[config.mk]
export PLATFORM = ihp-sg13g2
export DESIGN_NAME = fetch_icache
export DESIGN_NICKNAME = d
export VERILOG_FILES = /design/src/rtl/fetch_icache.sv
export SDC_FILE = /design/constraint.sdc
export NUM_CORES = 2
export LEC_CHECK = 0
export BUFFER_PORTS_ARGS = -buffer_cell sg13g2_buf_2
export CAP_MARGIN = 0
export CORE_ASPECT_RATIO = 1.4
export CORE_MARGIN = 30
export CORE_UTILIZATION = 35
export CTS_BUF_LIST = sg13g2_buf_8
export CTS_CLUSTER_SIZE = 4
export DETAILED_ROUTE_END_ITERATION = 10
export PLACE_DENSITY_LB_ADDON = 0.2
export SLEW_MARGIN = 0
export SYNTH_ARGS = -nofsm -noshare
export SYNTH_HDL_FRONTEND = slang
export SYNTH_SLANG_ARGS = --single-unit
export TNS_END_PERCENT = 10
[constraint.sdc]
create_clock -name clk -period 4.99 [get_ports clk]
set_clock_uncertainty 0.15 [all_clocks]
set_input_delay 0.2495 -clock clk [delete_from_list [all_inputs] [get_ports clk]]
set_output_delay 0.2495 -clock clk [all_outputs]
set_load 0.01 [all_outputs]
[src/rtl/fetch_icache.sv]
// rtl/fetch_icache.sv - instruction fetch PC register with a direct-mapped, line-refill instruction cache
//
// Ports:
//   clk, reset            clock, asynchronous active-low reset
//   enable                advance PCF when the fetched instruction is valid
//   PCSrcE, JALRinstrE    redirect request and target select (ALUResultE vs PCTargetE)
//   ALUResultE, PCTargetE redirect targets
//   flush                 invalidate every cached line
//   mem_req/mem_addr      refill beat request and its word address (held until mem_ack)
//   mem_ack/mem_rdata     beat accepted and its data
//   instrF/instr_valid    instruction at PCF and its qualifier
//   PCF/PCPlus4F          fetch PC and PC+4
//   hit_count/miss_count  free-running wrapping lookup statistics
module fetch_icache #(
    parameter int                    DATA_WIDTH = 32,
    parameter int                    SETS       = 16,
    parameter int                    LINE_WORDS = 4,
    parameter logic [DATA_WIDTH-1:0] RESET_PC   = '0
) (
    input  logic                  clk,
    input  logic                  reset,
    input  logic                  enable,
    input  logic                  PCSrcE,
    input  logic                  JALRinstrE,
    input  logic [DATA_WIDTH-1:0] ALUResultE,
    input  logic [DATA_WIDTH-1:0] PCTargetE,
    input  logic                  flush,
    output logic                  mem_req,
    output logic [DATA_WIDTH-1:0] mem_addr,
    input  logic                  mem_ack,
    input  logic [DATA_WIDTH-1:0] mem_rdata,
    output logic [DATA_WIDTH-1:0] instrF,
    output logic                  instr_valid,
    output logic [DATA_WIDTH-1:0] PCF,
    output logic [DATA_WIDTH-1:0] PCPlus4F,
    output logic [31:0]           hit_count,
    output logic [31:0]           miss_count
);

    localparam int OFF_W   = $clog2(LINE_WORDS);
    localparam int BEAT_W  = (OFF_W > 0) ? OFF_W : 1;
    localparam int IDX_W   = $clog2(SETS);
    localparam int IDX_LSB = 2 + OFF_W;
    localparam int TAG_LSB = IDX_LSB + IDX_W;
    localparam int TAG_W   = DATA_WIDTH - TAG_LSB;

    typedef enum logic {LOOKUP, REFILL} state_t;

    state_t                  state_q, state_d;
    logic [DATA_WIDTH-1:0]   pc_q, next_pc;
    logic [DATA_WIDTH-1:0]   base_q;
    logic [BEAT_W-1:0]       beat_q;
    logic                    poison_q;
    logic [SETS-1:0]         valid_q;
    logic [31:0]             hit_cnt_q, miss_cnt_q;
    logic [TAG_W-1:0]        tag_q  [SETS];
    logic [DATA_WIDTH-1:0]   data_q [SETS][LINE_WORDS];

    logic [IDX_W-1:0]        idx, refill_idx;
    logic [TAG_W-1:0]        tag, refill_tag;
    logic [BEAT_W-1:0]       off;
    logic                    hit, last_beat, refill_done, pc_load;
    logic [DATA_WIDTH-1:0]   line_mask;

    assign idx        = pc_q[IDX_LSB +: IDX_W];
    assign tag        = pc_q[TAG_LSB +: TAG_W];
    assign refill_idx = base_q[IDX_LSB +: IDX_W];
    assign refill_tag = base_q[TAG_LSB +: TAG_W];
    assign line_mask  = DATA_WIDTH'(LINE_WORDS * 4 - 1);

    generate
        if (OFF_W > 0) begin : g_off
            assign off = pc_q[2 +: BEAT_W];
        end else begin : g_no_off
            assign off = '0;
        end
    endgenerate

    assign hit         = (state_q == LOOKUP) && valid_q[idx] && (tag_q[idx] == tag);
    assign instr_valid = hit;
    assign instrF      = hit ? data_q[idx][off] : '0;

    // Beat address only moves on an ack, so request and address are stable while memory stalls.
    assign mem_req     = (state_q == REFILL);
    assign mem_addr    = base_q + (DATA_WIDTH'(beat_q) << 2);
    assign last_beat   = (beat_q == BEAT_W'(LINE_WORDS - 1));
    assign refill_done = (state_q == REFILL) && mem_ack && last_beat;

    assign next_pc  = PCSrcE ? (JALRinstrE ? {ALUResultE[DATA_WIDTH-1:1], 1'b0} : PCTargetE)
                             : pc_q + DATA_WIDTH'(4);
    assign pc_load  = PCSrcE || (enable && hit);
    assign PCF      = pc_q;
    assign PCPlus4F = pc_q + DATA_WIDTH'(4);

    assign hit_count  = hit_cnt_q;
    assign miss_count = miss_cnt_q;

    always_comb begin
        state_d = state_q;
        case (state_q)
            LOOKUP: if (!hit)       state_d = REFILL;
            REFILL: if (refill_done) state_d = LOOKUP;
            default:                state_d = LOOKUP;
        endcase
    end

    always_ff @(posedge clk or negedge reset) begin
        if (!reset) begin
            state_q    <= LOOKUP;
            pc_q       <= RESET_PC;
            base_q     <= '0;
            beat_q     <= '0;
            poison_q   <= 1'b0;
            valid_q    <= '0;
            hit_cnt_q  <= '0;
            miss_cnt_q <= '0;
        end else begin
            state_q <= state_d;
            if (pc_load) pc_q <= next_pc;
            if (hit && enable) hit_cnt_q <= hit_cnt_q + 32'd1;
            if (state_q == LOOKUP && !hit) begin
                base_q     <= pc_q & ~line_mask;
                beat_q     <= '0;
                poison_q   <= 1'b0;
                miss_cnt_q <= miss_cnt_q + 32'd1;
            end
            if (state_q == REFILL) begin
                if (mem_ack) beat_q <= beat_q + BEAT_W'(1);
                // A flush seen mid-refill means the incoming line may be stale; never mark it valid.
                if (flush) poison_q <= 1'b1;
            end
            if (flush) begin
                valid_q <= '0;
            end else if (refill_done && !poison_q) begin
                valid_q[refill_idx] <= 1'b1;
            end
        end
    end

    // Tag/data storage carries no reset; validity alone qualifies its contents.
    always_ff @(posedge clk) begin
        if (state_q == REFILL && mem_ack) begin
            data_q[refill_idx][beat_q] <= mem_rdata;
            if (last_beat) tag_q[refill_idx] <= refill_tag;
        end
    end

endmodule

* Word-level counts from Yosys, hierarchy flattened
Memory sizes are Yosys's and may differ from the RTL's.
Cells that the tools add are included.
** Word-level totals
- Bits in registers :: 144
- RAM bits :: 2432
- Bits of input ports :: 103
- Output and inout bits :: 194
- Memories :: 2
** Memory list
- data_q :: words 16, bits a word 128, rd ports 1, clocked after memory_dff 0, wr ports 1, line 57 : logic [DATA_WIDTH-1:0] data_q [SETS][LINE_WORDS];
- tag_q :: words 16, bits a word 24, rd ports 1, clocked after memory_dff 0, wr ports 1, line 56 : logic [TAG_W-1:0] tag_q [SETS];
** Operators by class
- Add/subtract/negate cells :: 5
- Magnitude comparators :: 6
- Equality and inequality tests :: 2
- Multiplexer cells :: 28
- Bitwise gates (word level) :: 4
- Reductions and logical operators :: 13
** Operators with widths (number)
- 32-bit 2-to-1 mux :: 6
- 128-bit 2-to-1 mux :: 1
- 32-bit by 1-bit adder with 32-bit output, second input constant :: 2
- 32-bit binary-select mux with 2-bit select :: 1
- 32-bit demux with 2-bit select :: 1
- 32-bit by 3-bit adder with 32-bit output, second input constant :: 1
- 32-bit by 4-bit adder with 32-bit output :: 1
- 16-bit 2-to-1 mux :: 2
- 24-bit equality test :: 1
- 16-bit bitwise OR :: 1
- 1-bit 2-to-1 mux :: 11
- 4-bit by 5-bit < comparator with 1-bit output, second input constant :: 2
- 1-bit logical AND :: 9
- 3-bit greater-or-equal comparator, second input constant :: 2
- 2-bit 2-to-1 mux :: 3
- 2-bit NOT with 3-bit output :: 2
- 1-bit binary-select mux with 4-bit select :: 1
- 1-bit demux with 4-bit select :: 1
- 4-bit by 1-bit greater-or-equal comparator with 1-bit output, second input constant :: 1
- 3-bit by 1-bit < comparator with 1-bit output, second input constant :: 1
- 2-bit by 1-bit adder with 2-bit output, second input constant :: 1
- 2-bit equality test, second input constant :: 1
- 1-bit logical NOT :: 2
- 1-bit one-hot mux with 2 select lines :: 1
- other kinds (3) :: 3

* Logic depth before layout (Yosys ltp)
- Depth in word-level cells :: 9
- Gate-level depth with buffers :: 17

* Worst setup path after synthesis
No wires, ideal clock.
- Path kind :: reg-to-output
- Start point :: register pc_q[5] (netlist: PCF[5])
- End point :: output instrF[10]
- Arrival :: 1.915 ns
- Path slack :: 2.675 ns
- Cell stages (with the launch flop) :: 16
- Path buffers :: 7
- Cell sequence :: dfrbpq_1 -> buf_8 -> buf_8 -> buf_4 -> mux4_1 -> mux2_1 -> a221oi_1 -> xnor2_1 -> nor4_1 -> and4_1 -> buf_2 -> and3_1 -> buf_8 -> buf_8 -> buf_2 -> and2_1
** Between the ends
- Cells in the longest elaborated chain, start to end :: 5
- Elaborated cells on any way between the ends :: 11
- Classes of those cells :: eq/ne: 1; mux: 6; reduce/logical: 2; memory: 2
** RTL lines
- start, declared :: line 50 : logic [DATA_WIDTH-1:0] pc_q, next_pc;
- start signal, assigned :: line 119 : if (pc_load) pc_q <= next_pc;
- memory 16 x 128 bit / 1-bit binary-select mux with 4-bit select (equally long branches)
- 32-bit binary-select mux with 2-bit select / 1-bit 2-to-1 mux (equally long branches) :: line 81, 79
- 32-bit 2-to-1 mux (implied by the code) / 1-bit logical AND (equally long branches) (2 in series) :: line 81, 79
- 32-bit 2-to-1 mux * :: line 81 : assign instrF = hit ? data_q[idx][off] : '0;
- end, declared :: line 32 : output logic [DATA_WIDTH-1:0] instrF,
Mark *: on every way between the ends. The rest lies on a longest branch, timed or not. The select of a mux whose other input is x is not followed.

* Worst setup path in the final report
- Start point :: register pc_q[4] (netlist: PCF[4])
- End point :: output instrF[20]
The elaborated chain is that of the path after synthesis.

==> PnR_summary.wiki <==
{| class="wikitable"
! Metric !! Value
|-
| Status || finished, violations left
|-
| Violated checks || max-fanout violations
|-
| DRC violation count after routing || 0
|-
| Area of all placed cells without fillers || approximately 260000 µm²
|-
| Kind of start point of the critical path || register
|-
| Max-fanout violation count || 9
|-
| Placer's final routability congestion estimate || 0.527
|-
| Count of placed standard cells in the final layout, fillers left out || 12000
|-
| Peak supply drop || 0.00468 V
|-
| Crit path max-delay family || buffers and inverters
|-
| Number of setup buffers added after CTS || 0
|-
| Worst Reg2Reg Path Length in Cells || 14
|-
| Overall power of the completed layout || 0.0711 W
|-
| Maximum buffer depth of the clock tree || 4
|-
| # fillers || 35900
|-
| Die footprint || 725000 µm²
|-
| Delay of the slowest cell on the worst path || 410 ps
|-
| Source-to-sink clock delay at the later pin of the worst-skew pair || between 500 and 600 ps
|-
| Clock tree from TritonCTS || done
|-
| Highest clock rate || around 230 MHz
|-
| Clock-pin slew of the registers on the worst-case setup and hold paths || approximately 20 ps
|-
| CTS H-tree depth || 7
|-
| Endpoint type of the worst setup path || output pin
|-
| Sequential area share after synthesis || between 50 and 60%
|-
| Post-synth design cell area || 219000 µm²
|-
| Unrepaired setup endpoints after global routing || true
|-
| Hold path start || hit_count[31]
|-
| Reg2reg setup slack || between 900 and 1000 ps
|-
| Number of antenna violations at the first check in global routing || 17
|-
| Synthesis-to-layout area growth || 19.8%
|-
| Number of I/O pins || 297
|-
| Arrival time worst endpoint || 4040 ps
|-
| Data required time at the worst endpoint || between 4000 and 5000 ps
|-
| TNS Setup || 0 ps
|-
| Share of post-route cells with drive strength above 1 || 10.5%
|-
| Largest net degree at the start of global routing || 17
|-
| Chip width || approximately 730 µm
|-
| Multi-input gate area in the final layout || 84300 µm²
|-
| Mapped Avg Cell Area || 27.2 µm²
|-
| Nets || around 12000
|-
| Number of global-route vias before repair || 80400
|-
| Count of vias placed by the detailed router || 73100
|-
| Post-Route Utilization || 42.1%
|-
| Pin slew with the least headroom to its limit || about 1400 ps
|-
| Cell occurring most often along the worst timing path || sg13g2_buf_1
|-
| Final setup violation count || 0
|-
| Row cnt || 247
|-
| Combined buffer and inverter count along the critical path || 8
|-
| Total of flip-flops plus latches after synthesis || 2576
|-
| Count of final max-slew check failures || 0
|-
| Fin crit share || 88.9%
|-
| Cell with the largest stage delay on the worst path || sg13g2_dfrbpq_1
|-
| Kind of critical path || register to output pin
|-
| Number of hold violations in the final report || 0
|-
| Initial detailed-routing violation count || 3178
|-
| Total Routed Length || 496000 µm
|-
| Port buffer count || 293
|-
| Starting Density || 35.1%
|-
| Well-Tap Cells || 0
|-
| Chip Height || 996 µm
|-
| Worst Hold Endpoint || hit_count[31]
|-
| Top fanout value on the critical path || 8
|-
| Global-route congestion overflow total || 0
|-
| Series of cell instances along the critical path || buf_2, buf_2, buf_1, buf_1, buf_1, buf_1, buf_1, mux4_1, nand2b_1, o21ai_1, mux4_1, o21ai_1, and2_1, buf_2
|-
| Leak || 24300 nW
|-
| ANT nets after route || 0
|-
| Detailed placer's ending HPWL || 373000 µm
|-
| Total global-route track usage || 8.50%
|-
| Remaining max-slew budget at the tightest pin || a little under half
|-
| Netlist cell types || 35
|-
| Cell area after placement || between 200000 and 250000 µm²
|-
| Vias per cell || 6.10
|-
| Global-route wire length before repair || around 710000 µm
|-
| Number of max-cap violations || 0
|-
| Most instantiated flip-flop cell in the synthesis netlist || sg13g2_dfrbpq_1
|-
| Total CTS buffers || 781
|-
| Depth of the worst hold-timing path || 1
|-
| Number of sinks on the clock net || approximately 2600
|-
| Cell total after placement || between 10000 and 15000
|-
| Initial DRT Pass Iterations || 5
|-
| Yosys warning total || 1
|-
| Cell chosen for the clock root || sg13g2_buf_8
|-
| Number of instances in the synthesized netlist || 8054
|-
| Area of all sequential standard cells || 126000 µm²
|-
| Terminus of the critical flop-to-flop path || PCF[17]
|-
| Total power per unit cell area || 271 nW/µm²
|-
| Routed length per instance || 41.4 µm
|-
| Clock period minus worst slack || 4440 ps
|-
| Tightest Hold Check Type || register to register
|-
| CORE AREA || slightly above 600000 µm²
|-
| Reg-to-Reg Start || PCF[4]
|}
-- cells by family after synthesis --
group           count (synthesis)  synth area share (%)
xor+xnor                      122                 0.809
other cells                     2               0.00663
buf+inv                      1036                  3.85
flops                        2576                  57.6
mux                          3347                  33.7
compound gates                266                  1.14
simple gates                  705                  2.89
-- cell type report --
| class | instances | share of cell area (%) |
|---|---|---|
| sequential | 2576 | 48.1 |
| multi-input combinational | 4440 | 32.1 |
| clock buffer | 841 | 7.56 |
| tie | 2434 | 6.73 |
| timing repair buffer | 1620 | 5.32 |
| inverter | 67 | 0.139 |
| antenna | 11 | 0.0228 |
-- cells in the mapped netlist, drive strengths merged (6+ instances only) --
library cell	n	share of area [%]
and3	12	0.070
xor2	56	0.37
nand2	125	0.41
nor3	52	0.23
a21oi	131	0.54
nand2b	48	0.20
xnor2	66	0.44
nor2b	89	0.37
or3	6	0.035
or2	11	0.046
and2	73	0.30
nand3	61	0.25
nor4	30	0.15
nor2	136	0.45
mux2	2696	22
nand4	29	0.14
buf	969	3.7
o21ai	112	0.46
mux4	651	11
and4	6	0.040
dfrbpq	2576	58
a221oi	9	0.060
inv	67	0.17
a22oi	10	0.050
or4	25	0.17
-- report_power, final --
part	switching, W	internal [W]
sequential	0.00258	0.0382
clock	0.00676	0.0123
combinational	0.00424	0.00700
-- stage by stage --
step / setup WS [ps] / hold slack [ps]
after detailed placement: 823 / 118
after CTS: 52.7 / 3.08
after global placement: 845 / 119
final: 554 / 126
after global routing: 0.957 / 3.11
after floorplan: 2680 / 111
-- placed cells by master, fill, tap and decap left out, types with 73 or more instances in the layout --
master                count
sg13g2_o21ai_1          112
sg13g2_dlygate4sd3_1    145
sg13g2_buf_2            398
sg13g2_tiehi           2432
sg13g2_buf_8            845
sg13g2_buf_1           1061
sg13g2_nor2_1           134
sg13g2_and2_1            73
sg13g2_a21oi_1          131
sg13g2_nand2_1          125
sg13g2_dfrbpq_1        2576
sg13g2_mux4_1           651
sg13g2_nor2b_1           89
sg13g2_mux2_1          2696
-- per-layer routing --
metal | up-vias | wire, µm | global-route usage, %
Metal5 | - | 687 | 0.0354
Metal1 | 37600 | - | -
Metal3 | 808 | 210000 | 13.2
Metal4 | 26 | 7950 | 0.213
Metal2 | 34700 | 277000 | 21.3
-- registers in the layout (all words and copies together), names as in the netlist --
register,cells
valid_q,16
miss_count,32
data_q,2048
beat_q,2
tag_q,384
poison_q,1
mem_req,1
PCF,32
hit_count,32
base_q,28
-- worst reg2reg max path: cells and delay by family (launching register included) --
family | cells | stage delay [ps]
AOI/OAI and AO/OA | 2 | 210
xor gates and xnor gates | 1 | 150
buffers and inverters | 5 | 1300
DFF | 1 | 410
muxes | 1 | 300
and+or+nand+nor | 5 | 1390
-- timing repair --
action | CTS | global route
hold buffers | 139 | 6
resized for setup | 0 | 14
endpoints found under the hold margin | 906 | 12
setup endpoints to repair | 0 | 26
-- how the worst max path moves through the flow --
stage | startpoint | end | slack, ps | cells past startpoint
6_report | PCF[4] | instrF[20] | 550 | 14
5_1_grt | PCF[5] | instrF[24] | 1 | 15
4_1_cts | PCF[4] | instrF[4] | 50 | 15
3_5_place_dp | PCF[4] | instrF[4] | 820 | 15
3_3_place_gp | PCF[4] | instrF[4] | 840 | 15
2_1_floorplan | PCF[5] | instrF[10] | 2680 | 15
No activity file was read; power rests on OpenSTA's default activity.
